File: src/rtl/fetch_unit_128x8.sv
// Instruction fetch unit for a 128x8 synchronous program ROM: absorbs the ROM read
// latency, assembles one/two-byte instructions, handles branch redirects and range faults.
module fetch_unit_128x8 #(
    parameter logic [7:0] RESET_PC  = 8'h00,
    parameter int         ROM_DEPTH = 128
) (
    input  logic       clk,
    input  logic       reset,
    output logic [7:0] rom_address,
    input  logic [7:0] rom_data,
    output logic       instr_valid,
    input  logic       instr_ready,
    output logic [7:0] opcode,
    output logic [7:0] operand,
    output logic       has_operand,
    output logic       illegal,
    output logic [7:0] pc,
    input  logic       branch_valid,
    input  logic [7:0] branch_target,
    output logic       fault
);

    typedef enum logic [2:0] {
        S_ADDR_OP,
        S_DATA_OP,
        S_DATA_ARG,
        S_HOLD,
        S_FAULT
    } state_t;

    // Nine bits so that a full 256-entry depth still compares correctly.
    localparam logic [8:0] DEPTH = 9'(ROM_DEPTH);

    state_t     state, state_next;
    logic [7:0] pc_next;
    logic [7:0] opcode_next;
    logic [7:0] operand_next;
    logic       has_operand_next;
    logic       illegal_next;
    logic       instr_valid_next;
    logic       fault_next;

    logic       dec_two;
    logic       dec_illegal;
    logic       pc_out_of_range;
    logic       arg_out_of_range;
    logic       target_in_range;
    logic [7:0] pc_inc;

    // Length decode of the byte currently on rom_data (meaningful in S_DATA_OP).
    always_comb begin
        dec_two     = 1'b0;
        dec_illegal = 1'b0;
        if (rom_data inside {[8'h86:8'h89], 8'h96, 8'h97, [8'h20:8'h28]}) begin
            dec_two = 1'b1;
        end else if (!(rom_data inside {[8'h42:8'h4C]})) begin
            dec_illegal = 1'b1;
        end
    end

    assign pc_out_of_range  = ({1'b0, pc} >= DEPTH);
    assign arg_out_of_range = (({1'b0, pc} + 9'd1) >= DEPTH);
    assign target_in_range  = ({1'b0, branch_target} < DEPTH);
    assign pc_inc           = pc + 8'd1 + {7'd0, has_operand};

    always_comb begin
        rom_address = pc;
        if (!reset) begin
            rom_address = RESET_PC;
        end else if (state == S_DATA_OP && dec_two) begin
            rom_address = pc + 8'd1;
        end
    end

    always_comb begin
        // NOTE: every signal gets its hold value first so no path through the case
        // leaves one unassigned, which would otherwise infer a latch.
        state_next       = state;
        pc_next          = pc;
        opcode_next      = opcode;
        operand_next     = operand;
        has_operand_next = has_operand;
        illegal_next     = illegal;
        instr_valid_next = instr_valid;
        fault_next       = fault;

        unique case (state)
            S_ADDR_OP: begin
                if (pc_out_of_range) begin
                    state_next = S_FAULT;
                    fault_next = 1'b1;
                end else begin
                    state_next = S_DATA_OP;
                end
            end
            S_DATA_OP: begin
                opcode_next      = rom_data;
                illegal_next     = dec_illegal;
                has_operand_next = dec_two;
                if (dec_two) begin
                    if (arg_out_of_range) begin
                        state_next = S_FAULT;
                        fault_next = 1'b1;
                    end else begin
                        state_next = S_DATA_ARG;
                    end
                end else begin
                    operand_next     = 8'h00;
                    instr_valid_next = 1'b1;
                    state_next       = S_HOLD;
                end
            end
            S_DATA_ARG: begin
                operand_next     = rom_data;
                instr_valid_next = 1'b1;
                state_next       = S_HOLD;
            end
            S_HOLD: begin
                if (instr_ready) begin
                    pc_next          = pc_inc;
                    instr_valid_next = 1'b0;
                    state_next       = S_ADDR_OP;
                end
            end
            S_FAULT: begin
                state_next = S_FAULT;
            end
            default: begin
                state_next = S_ADDR_OP;
            end
        endcase

        // A redirect overrides whatever the fetch sequence decided, including a
        // handshake in the same cycle (the instruction still counts as consumed).
        if (branch_valid) begin
            pc_next          = branch_target;
            state_next       = S_ADDR_OP;
            instr_valid_next = 1'b0;
            fault_next       = target_in_range ? 1'b0 : fault;
        end
    end

    // NOTE: state uses non-blocking assignments so every register samples the
    // pre-edge values computed above, independent of statement order.
    always_ff @(posedge clk) begin
        if (!reset) begin
            state       <= S_ADDR_OP;
            pc          <= RESET_PC;
            opcode      <= 8'h00;
            operand     <= 8'h00;
            has_operand <= 1'b0;
            illegal     <= 1'b0;
            instr_valid <= 1'b0;
            fault       <= 1'b0;
        end else begin
            state       <= state_next;
            pc          <= pc_next;
            opcode      <= opcode_next;
            operand     <= operand_next;
            has_operand <= has_operand_next;
            illegal     <= illegal_next;
            instr_valid <= instr_valid_next;
            fault       <= fault_next;
        end
    end

endmodule
File: config.mk
export PLATFORM = asap7
export DESIGN_NAME = fetch_unit_128x8
export DESIGN_NICKNAME = d
export VERILOG_FILES = /design/src/rtl/fetch_unit_128x8.sv
export SDC_FILE = /design/constraint.sdc
export NUM_CORES = 1
export LEC_CHECK = 0
export BUFFER_PORTS_ARGS = -buffer_cell BUFx2_ASAP7_75t_R
export CORE_MARGIN = 1
export CORE_UTILIZATION = 49
export CORNER = WC
export DETAILED_ROUTE_END_ITERATION = 8
export PLACE_DENSITY_LB_ADDON = 0.05
export SLEW_MARGIN = 20
export SYNTH_ARGS = -nofsm -noshare
export SYNTH_HDL_FRONTEND = slang
export SYNTH_SLANG_ARGS = --single-unit
File: constraint.sdc
# times in ps, capacitances in fF
create_clock -name clk -period 446 [get_ports clk]
set_input_delay 66.9 -clock clk [delete_from_list [all_inputs] [get_ports clk]]
set_output_delay 66.9 -clock clk [all_outputs]
set_load 1 [all_outputs]
After elaboration in Yosys (flattened, before gate mapping)
Cells that the tools add are included.
Widths: inputs -> output; s select.
{"block": "word_totals", "input_bits": 20, "register_bits": 31, "word_cells": 73, "out_inout_bits": 36}
{"block": "classes", "n_eq_ne": 12, "n_bitwise": 1, "n_mux": 24, "order_cmp": 9, "n_addsub": 3, "n_reduce_logical": 16}
{"operator": "$mux 8", "count": 6}
{"operator": "$eq 8x8->1 const B", "count": 2}
{"operator": "$ge 8x8->1 const B", "count": 2}
{"operator": "$pmux 8 s2", "count": 1}
{"operator": "$pmux 3 s5", "count": 1}
{"operator": "$mux 3", "count": 4}
{"operator": "$mux 1", "count": 10}
{"operator": "$add 8x1->9 const B", "count": 1}
{"operator": "$ge 9x8->1 const B", "count": 1}
{"operator": "$ne 3x3->1 const B", "count": 3}
{"operator": "$add 8x1->8", "count": 1}
{"operator": "$add 8x1->8 const B", "count": 1}
{"operator": "$ge 8x6->1 const B", "count": 1}
{"operator": "$ge 8x7->1 const B", "count": 1}
{"operator": "$le 8x6->1 const B", "count": 1}
{"operator": "$le 8x7->1 const B", "count": 1}
{"operator": "$le 8x8->1 const B", "count": 1}
{"operator": "$lt 8x8->1 const B", "count": 1}
{"operator": "$eq 3x2->1 const B", "count": 2}
{"operator": "$reduce_bool 2->1", "count": 3}
{"operator": "$reduce_bool 3->1", "count": 2}
{"operator": "$reduce_and 5->1", "count": 1}
{"operator": "$logic_and 1x1->1", "count": 4}
{"operator": "$ne 2x2->1 const B", "count": 2}
{"operator": "other kinds (11)", "count": 12}

Depth between registers and ports, before layout
Gate-level depths: netlist of run 1.
{"block": "depth", "ltp_word": 7, "mapped_depth": 10, "depth_no_buf": 6}

Worst setup path after synthesis of run 1
No wires, ideal clock.
{"block": "synth_path", "kind": "register to output", "from": "register state[0]", "to": "output port rom_address[5]", "slack_ps": -17.3, "t_arrival_ps": 396.4, "n_path_buf": 3, "path_stages_with_launch": 10, "path_cell_list": "DFFHQNx1 > BUFx3 > INVx1 > AND3x1 > BUFx2 > AND2x2 > OAI21x1 > BUFx2 > OR4x1 > AOI21x1"}
{"block": "synth_between", "elab_chain_cells": 4}
{"element": "start: declaration", "line": "34", "rtl": "state_t state, state_next;"}
{"element": "start signal: assignment", "line": "156", "rtl": "state <= state_next;"}
{"element": "$eq 3x1->1", "line": "70", "rtl": "end else if (state == S_DATA_OP && dec_two) begin"}
{"element": "$logic_and 1x1->1", "line": "70"}
{"element": "$mux 8", "line": "70"}
{"element": "$mux 8", "line": "68", "rtl": "if (!reset) begin"}
{"element": "end: declaration", "line": "9", "rtl": "output logic [7:0] rom_address,"}
Every way passes these cells.

Worst setup path after layout of run 1
{"block": "layout_path", "from": "register pc[0]", "to": "output port rom_address[6]"}
{"block": "layout_between", "elab_chain_cells": 3}
{"element": "start: declaration", "line": "17", "rtl": "output logic [7:0] pc,"}
{"element": "start signal: assignment", "line": "157", "rtl": "pc <= pc_next;"}
{"element": "$add 8x1->8", "line": "71", "rtl": "rom_address = pc + 8'd1;"}
{"element": "$mux 8", "line": "70"}
{"element": "$mux 8", "line": "68"}
Every way passes these cells.

==> metrics, run 1 <==
RSZ-0062 raised after global routing=yes; max cap viols=0; placed inst area=about 32 um^2; M2 Wirelength=around 200 um; fin cells=between 300 and 400; Worst Setup Start Kind=flip-flop; Avg Synthesized Cell Area=between 0.1 and 0.15 um^2; total CTS buffers=5; minimum clock period after layout=501 ps; max_slew headroom=0.624; Seq/Total Area, Yosys=0.327; Worst EP arrival=around 430 ps; LEAKAGE=450 nW; Worst Setup Slack, final=-55.2 ps; min-delay worst type=in -> reg; largest family of logic cells by synthesized area=compound AO/OA/AOI/OAI gates; row count=27; P&R area growth vs syn=22.3%; DR vias/cell=6.15; drt total wl=545 um; initial drt markers=14; commonest cells in the netlist=INVx1, BUFx2, DFFHQNx1; starting density of the core=0.508; DP HPWL=roughly 420 um; Max Fanout on Critical Path=4; ANT nets after route=0; hold-fix buffers at CTS=0; number of remaining DRC errors=0; failing checks=negative setup slack; WL M3=256 um; adder-cell share of the synthesized area=0; M4 Routed Length=around 56 um; simple-gate share of the synthesized area=0.219; worst slew pin tran=120 ps; Power Density=4460 mW/mm^2; WL per Instance=about 1.5 um; maximum clock path buffer count=2; CP top delay family=simple AND/OR/NAND/NOR gates; VDD IR-drop max=approximately 1.3 mV; Layout Nets=320; most instantiated library cell after synthesis=INVx1; slowest cell on the critical path=DFFHQNx1; H-tree Lvls=2; chain of cells forming the critical path=OR3x1, OR2x2, BUFx6f, OR3x1, OA21x2, OA21x2, BUFx3; Reg clk slew, reported paths=approximately 45 ps; RePlAce Congestion=0.511; Core Region=54.3 um^2; skew final=roughly 6.4 ps; Root Driver=BUFx2; syn nets=261; xor/xnor share of the synthesized area=0.0412; GRT Overall Usage=0.0779; largest area contributor in the netlist=DFFHQNx1; required time worst endpoint=379 ps; async set-reset flop share out of synthesis=0; vias in the first global route=2,119; Post-synth top flop=DFFHQNx1; Final period util=1.12; fmax=between 1.5 and 2 GHz; largest net degree at the start of global routing=26; clock sinks=31; Synth warnings=1; Synth Instances=roughly 240; proportion of netlist area held by the largest area contributor=0.327; global-route wire length before repair=900 um; die extent in x=roughly 9.5 um; max incr delay on CP=92 ps; I/O Buffers=55; die area=about 90 um^2; status=finished with violations; Pre-antenna DRT Iters=3; number of cells after detailed placement=approximately 340; Skew-Pair Late Insertion Delay=74 ps; final hold vios=0; cell area after layout=33.8 um^2; CTS tree=done; grt ovf=0; CP bufs+invs=2; io pins=56; Vias=2,177; fin util=0.622; setup TNS=-342 ps; cell area after synthesis=27.6 um^2; post-synthesis compound-gate area fraction=0.227; layout cell share with drive strength beyond 1=0.493; post-synthesis register bit count=31; top post-synthesis cells by area=DFFHQNx1, BUFx2, INVx1; Final Max Tran Viols=0; crit path kind=reg -> out; Crit. End Element=output pin; endpoints failing setup=11; Antenna diodes=0; synth unique cells=29; Chip Height=9.51 um
-- power by group --
group	total (mW)	internal [mW]	leakage (nW)	switching (mW)
sequential	0.0731	0.0704	82.8	0.00264
combinational	0.0370	0.0197	357	0.0169
clock	0.0407	0.0195	10.8	0.0212
-- layout by cell type, fill, tap and decap left out, drive strengths merged, types with 3 or more instances in the layout --
master / n
BUF: 98
INV: 42
DFFHQN: 31
OA211: 15
OR3: 12
AO32: 12
OA21: 11
AND3: 10
NOR2: 9
NAND2: 9
AND2: 9
OR4: 9
XNOR2: 7
OAI21: 6
OR2: 5
AO21: 5
AND4: 3
AOI21: 3
-- worst paths after layout --
kind                                        startpoint                       to  slack, ps  depth (start not counted)
worst max-delay path                pc[0]$_SDFFE_PN0P_           rom_address[6]        -55                          7
worst min-delay path                       rom_data[3]  operand[3]$_SDFFE_PN0P_         27                          2
worst max register to register      pc[0]$_SDFFE_PN0P_       pc[7]$_SDFFE_PN0P_        -19                          8
worst min register to register  opcode[6]$_SDFFE_PN0P_   opcode[6]$_SDFFE_PN0P_         88                          1
-- worst reg2reg max path: cells and delay by family, from the launching register on --
| kind | cells | stage delay [ps] |
|---|---|---|
| and+or+nand+nor | 4 | 221 |
| DFF | 1 | 92 |
| buffers and inverters | 2 | 76 |
| AOI/OAI and AO/OA | 1 | 49 |
| xor gates and xnor gates | 1 | 30 |
-- cells by family after synthesis --
family | after synthesis
buffers and inverters | 82
XOR/XNOR | 7
flip-flops | 31
AND/OR/NAND/NOR | 66
AO/OA/AOI/OAI | 55
-- layer usage --
metal	track usage	share of wire
M6	0	0
M5	0.0317	0.048
M7	0	0
M4	0.0395	0.10
M3	0.155	0.47
M2	0.156	0.38
-- final cells by class --
| cell class | instances | area, um^2 |
|---|---|---|
| fillers | 333 | 20.6 |
| multi-input cells | 129 | 13.6 |
| flip-flops and latches | 31 | 9.04 |
| repair buffers | 91 | 6.98 |
| inverters | 42 | 1.87 |
| well taps | 54 | 1.57 |
| clock buffers | 7 | 0.685 |
-- state kept, by name (all words and copies together) (netlist names) --
name         count
opcode           8
operand          8
pc               8
state            3
fault            1
has_operand      1
illegal          1
instr_valid      1
-- through the flow --
stage	setup WS [ps]	hold WS (ps)	total power, mW
finish	-55.2	27.5	0.151
global route	-69.5	20.6	0.155
CTS	-57.2	25.7	0.151
detailed placement	-23.9	86.1	0.112
global placement	-19.4	86.0	0.112
floorplan	0.704	82.7	0.104
-- what timing repair did --
| action | CTS | global route |
|---|---|---|
| resized for setup | 10 | 3 |
| pin swaps | 11 | 8 |
| cloned | 1 | 0 |
| setup buffers | 7 | 2 |
| setup endpoints to repair | 8 | 13 |
Power figures use the tool's default switching activity.
==> run 2: changes to the inputs <==
CORE_MARGIN = 3   (was 1)
==> metrics, run 2 (synthesis gave the netlist of run 1 again) <==
status=finished with violations (unchanged); failing checks=negative setup slack (unchanged); maximum clock path buffer count=2 (unchanged); grt ovf=0 (unchanged); clock sinks=31 (unchanged); Vias=2,160 (was 2,177); RSZ-0062 raised after global routing=yes (unchanged); P&R area growth vs syn=23.8% (was 22.3%); Antenna diodes=0 (unchanged); die extent in x=13.5 um (was 9.51 um); fmax=2.01 GHz (was 2.00 GHz); number of remaining DRC errors=0 (unchanged); top flop regs=opcode (8), operand (8), pc (8) (unchanged); largest net degree at the start of global routing=27 (was 26); LEAKAGE=458 nW (was 450 nW); min-delay worst type=in -> reg (unchanged); Final period util=1.11 (was 1.12); RePlAce Congestion=0.537 (was 0.511); max cap viols=0 (unchanged); layout cell share with drive strength beyond 1=0.488 (was 0.493); total CTS buffers=5 (unchanged); fin util=0.653 (was 0.622); Worst Setup Start Kind=flip-flop (unchanged); drt total wl=670 um (was 545 um); placed inst area=31.8 um^2 (was 32.0 um^2); total power=186 uW (was 151 uW); hold depth=2 (unchanged); initial drt markers=100 (was 14); Pre-antenna DRT Iters=4 (was 3); setup TNS=-316 ps (was -342 ps); VDD IR-drop max=1.49 mV (was 1.26 mV); Root Driver=BUFx2 (unchanged); hold-fix buffers at CTS=0 (unchanged); io pins=56 (unchanged); R2R cell count=7 (was 8); endpoints failing setup=8 (was 11); Core Region=52.3 um^2 (was 54.3 um^2); cell area after layout=34.2 um^2 (was 33.8 um^2); I/O Buffers=55 (unchanged); required time worst endpoint=379 ps (about the same); Crit. End Element=output pin (unchanged); H-tree Lvls=2 (unchanged); GRT Overall Usage=0.0447 (was 0.0779); global-route wire length before repair=1.04 mm (was 900 um); DR vias/cell=6.15 (about the same); WHS=23.3 ps (was 27.5 ps); CTS tree=done (unchanged); Power Density=5450 mW/mm^2 (was 4460 mW/mm^2); Skew-Pair Late Insertion Delay=77 ps (was 74 ps); crit path kind=reg -> out (unchanged); Final Max Tran Viols=0 (unchanged); worst slew pin tran=129 ps (was 120 ps); Layout Nets=318 (was 320); Worst EP arrival=429 ps (was 434 ps); final hold vios=0 (unchanged); Worst Setup Slack, final=-50.3 ps (was -55.2 ps); WL per Instance=1.91 um (was 1.54 um); ANT nets after route=0 (unchanged); max_slew headroom=0.597 (was 0.624); die area=182 um^2 (was 90.4 um^2); Reg clk slew, reported paths=52 ps (was 45 ps); commonest non-fill, non-tap cell in the layout=BUFx2 (unchanged); Setup WS pre-CTS=-24.6 ps (was -23.9 ps); fin cells=351 (was 354); Filler cells=335 (was 333); number of cells after detailed placement=334 (was 337); starting density of the core=0.528 (was 0.508); skew final=7.42 ps (was 6.37 ps); Max Fanout on Critical Path=3 (was 4); DP HPWL=540 um (was 420 um); Chip Height=13.5 um (was 9.51 um); row count=26 (was 27); vias in the first global route=2,086 (was 2,119); minimum clock period after layout=496 ps (was 501 ps); commonest cells after routing, fill and taps aside=BUFx2, INVx1, DFFHQNx1, OA211x2 (unchanged)
[run 2: cell types whose count changed in the layout (fill, tap and decap cells not counted)]
cell and change:
BUFx2 -1, BUFx24 +2, BUFx3 +1, BUFx4f -1, BUFx6f -2, INVx1 +1
INVx2 -1
[run 2: area by class of cell]
type / instances / area [um^2] / share of cell area
repair buffers: 89 / 6.71 / 0.196
inverters: 42 / 1.85 / 0.0542
clock buffers: 8 / 1.44 / 0.0422
multi-input cells: 129 / 13.6 / 0.398
well taps: 52 / 1.52 / 0.0444
flip-flops and latches: 31 / 9.04 / 0.265
[run 2: worst max-delay path, cell delays in order, from the launching register on]
cell	delay, ps
DFFHQNx1	91
OR3x1	54
OR2x2	42
OR4x1	63
OR3x1	48
AND3x1	26
BUFx3	28
[run 2: worst paths after layout]
| kind | to | from | slack (ps) |
|---|---|---|---|
| worst max-delay path | rom_address[7] | pc[2]$_SDFFE_PN0P_ | -50 |
| worst min-delay path | operand[6]$_SDFFE_PN0P_ | rom_data[6] | 23 |
| worst max register to register | pc[3]$_SDFFE_PN0P_ | state[0]$_SDFFE_PP0P_ | 2 |
| worst min register to register | opcode[6]$_SDFFE_PN0P_ | opcode[6]$_SDFFE_PN0P_ | 87 |
[run 2: where the power goes]
group          switching (mW)  total (mW)  internal (mW)
sequential            0.00291      0.0733         0.0704
clock                  0.0241      0.0756         0.0514
combinational          0.0172      0.0374         0.0199
[run 2: what timing repair did]
item / in CTS / in global routing
pin swaps: 8 / 8
resized for setup: 8 / 2
setup buffers: 7 / 1
setup endpoints to repair: 8 / 8
cloned: 1 / 0
[run 2: metal layers]
metal	track usage	routed length, um	share of wire
M2	0.0870	242	0.36
M3	0.0781	282	0.42
M4	0.0389	107	0.16
M5	0.0173	37	0.055
M6	0	0	0
M7	0	0	0
==> run 3: changes to the inputs <==
PLACE_DENSITY = 0.84   (was default)
PLACE_DENSITY_LB_ADDON = default   (was 0.05)
==> metrics, run 3 (synthesis gave the netlist of run 1 again) <==
status=finished with violations (unchanged); failing checks=negative setup slack (unchanged); endpoints failing setup=11 (was 8); vias in the first global route=2,086 (unchanged); WHS=26.1 ps (was 23.3 ps); number of cells after detailed placement=334 (unchanged); LEAKAGE=444 nW (was 458 nW); Final period util=1.13 (was 1.11); Worst EP arrival=438 ps (was 429 ps); I/O Buffers=55 (unchanged); max_slew headroom=0.614 (was 0.597); hold-fix buffers at CTS=0 (unchanged); die area=182 um^2 (unchanged); Root Driver=BUFx2 (unchanged); Pre-antenna DRT Iters=4 (unchanged); top flop regs=opcode (8), operand (8), pc (8) (unchanged); global-route wire length before repair=1.01 mm (was 1.04 mm); VDD IR-drop max=1.41 mV (was 1.49 mV); Layout Nets=319 (was 318); commonest non-fill, non-tap cell in the layout=BUFx2 (unchanged); grt ovf=0 (unchanged); Power Density=4520 mW/mm^2 (was 5450 mW/mm^2); final hold vios=0 (unchanged); commonest cells after routing, fill and taps aside=BUFx2, INVx1, DFFHQNx1, OA211x2 (unchanged); max incr delay on CP=92 ps (was 91 ps); initial drt markers=91 (was 100); Reg clk slew, reported paths=46 ps (was 52 ps); maximum clock path buffer count=2 (unchanged); chain of cells forming the critical path=OR3x1, OR2x2, BUFx6f, OR3x1, OA21x2, OA21x2, BUFx3 (was OR3x1, OR2x2, OR4x1, OR3x1, AND3x1, BUFx3); worst slew pin tran=123 ps (was 129 ps); Core Region=52.3 um^2 (unchanged); RePlAce Congestion=0.536 (was 0.537); slowest cell on the critical path=DFFHQNx1 (unchanged); CTS tree=done (unchanged); Filler cells=318 (was 335); DR vias/cell=6.35 (was 6.15); max cap viols=0 (unchanged); largest net degree at the start of global routing=21 (was 27); setup TNS=-384 ps (was -316 ps); row count=26 (unchanged); Worst Setup Start Kind=flip-flop (unchanged); Setup WS pre-CTS=-29.1 ps (was -24.6 ps); WL per Instance=1.95 um (was 1.91 um); Final Max Tran Viols=0 (unchanged); drt total wl=684 um (was 670 um); total CTS buffers=5 (unchanged); crit path kind=reg -> out (unchanged); Crit. End Element=output pin (unchanged); minimum clock period after layout=505 ps (was 496 ps); io pins=56 (unchanged); Chip Height=13.5 um (unchanged); DP HPWL=545 um (was 540 um); Max Fanout on Critical Path=4 (was 3); P&R area growth vs syn=21.6% (was 23.8%); required time worst endpoint=379 ps (about the same); H-tree Lvls=2 (unchanged); placed inst area=31.8 um^2 (unchanged); total power=152 uW (was 186 uW); fin util=0.642 (was 0.653); Skew-Pair Late Insertion Delay=76 ps (was 77 ps); layout cell share with drive strength beyond 1=0.495 (was 0.488); skew final=6.05 ps (was 7.42 ps); die extent in x=13.5 um (unchanged); Worst Setup Slack, final=-58.6 ps (was -50.3 ps); clock sinks=31 (unchanged); fin cells=351 (unchanged); Vias=2,229 (was 2,160); fmax=1.98 GHz (was 2.01 GHz); cell area after layout=33.6 um^2 (was 34.2 um^2); ANT nets after route=0 (unchanged); RSZ-0062 raised after global routing=yes (unchanged); Antenna diodes=0 (unchanged); starting density of the core=0.528 (unchanged); GRT Overall Usage=0.0439 (was 0.0447); min-delay worst type=in -> reg (unchanged); number of remaining DRC errors=0 (unchanged)
[run 3: worst max-delay path: cells and delay by family (launching register included)]
family	cells	cell delay [ps]
and+or+nand+nor	3	139
AOI/OAI and AO/OA	2	73
DFF	1	92
buffers and inverters	2	57
[run 3: final cells by class]
cell class              count  area [um^2]  share of cell area
multi-input cells         129         13.6               0.406
flip-flops and latches     31         9.04               0.269
repair buffers             90         6.84               0.204
inverters                  42         1.87              0.0556
well taps                  52         1.52              0.0452
clock buffers               7        0.685              0.0204
[run 3: worst paths after layout]
check	startpoint	end	slack, ps	cells after the start
worst max-delay path	pc[0]$_SDFFE_PN0P_	rom_address[6]	-59	7
worst max register to register	pc[0]$_SDFFE_PN0P_	pc[7]$_SDFFE_PN0P_	-24	8
worst min-delay path	rom_data[4]	operand[4]$_SDFFE_PN0P_	26	2
worst min register to register	opcode[6]$_SDFFE_PN0P_	opcode[6]$_SDFFE_PN0P_	87	1
[run 3: layer usage]
| layer | global-route usage | vias to the layer above | wire, um |
|---|---|---|---|
| M1 | - | 900 | - |
| M2 | 0.0787 | 1131 | 223 |
| M3 | 0.0812 | 172 | 302 |
| M4 | 0.0400 | 26 | 127 |
| M5 | 0.0169 | 0 | 29 |
| M6 | 0 | 0 | 0 |
| M7 | 0 | - | 0 |
[run 3: power by group]
part / switching (mW) / internal (mW) / total, mW
clock network: 0.0217 / 0.0194 / 0.0412
registers: 0.00265 / 0.0704 / 0.0732
logic: 0.0175 / 0.0196 / 0.0374
[run 3: timing repair]
action | CTS | global route
pin swaps | 15 | 6
endpoints found under the hold margin | 0 | 0
setup buffers | 6 | 4
gates cloned | 1 | 0
endpoints found under the setup margin | 9 | 12
gates resized for setup | 15 | 1
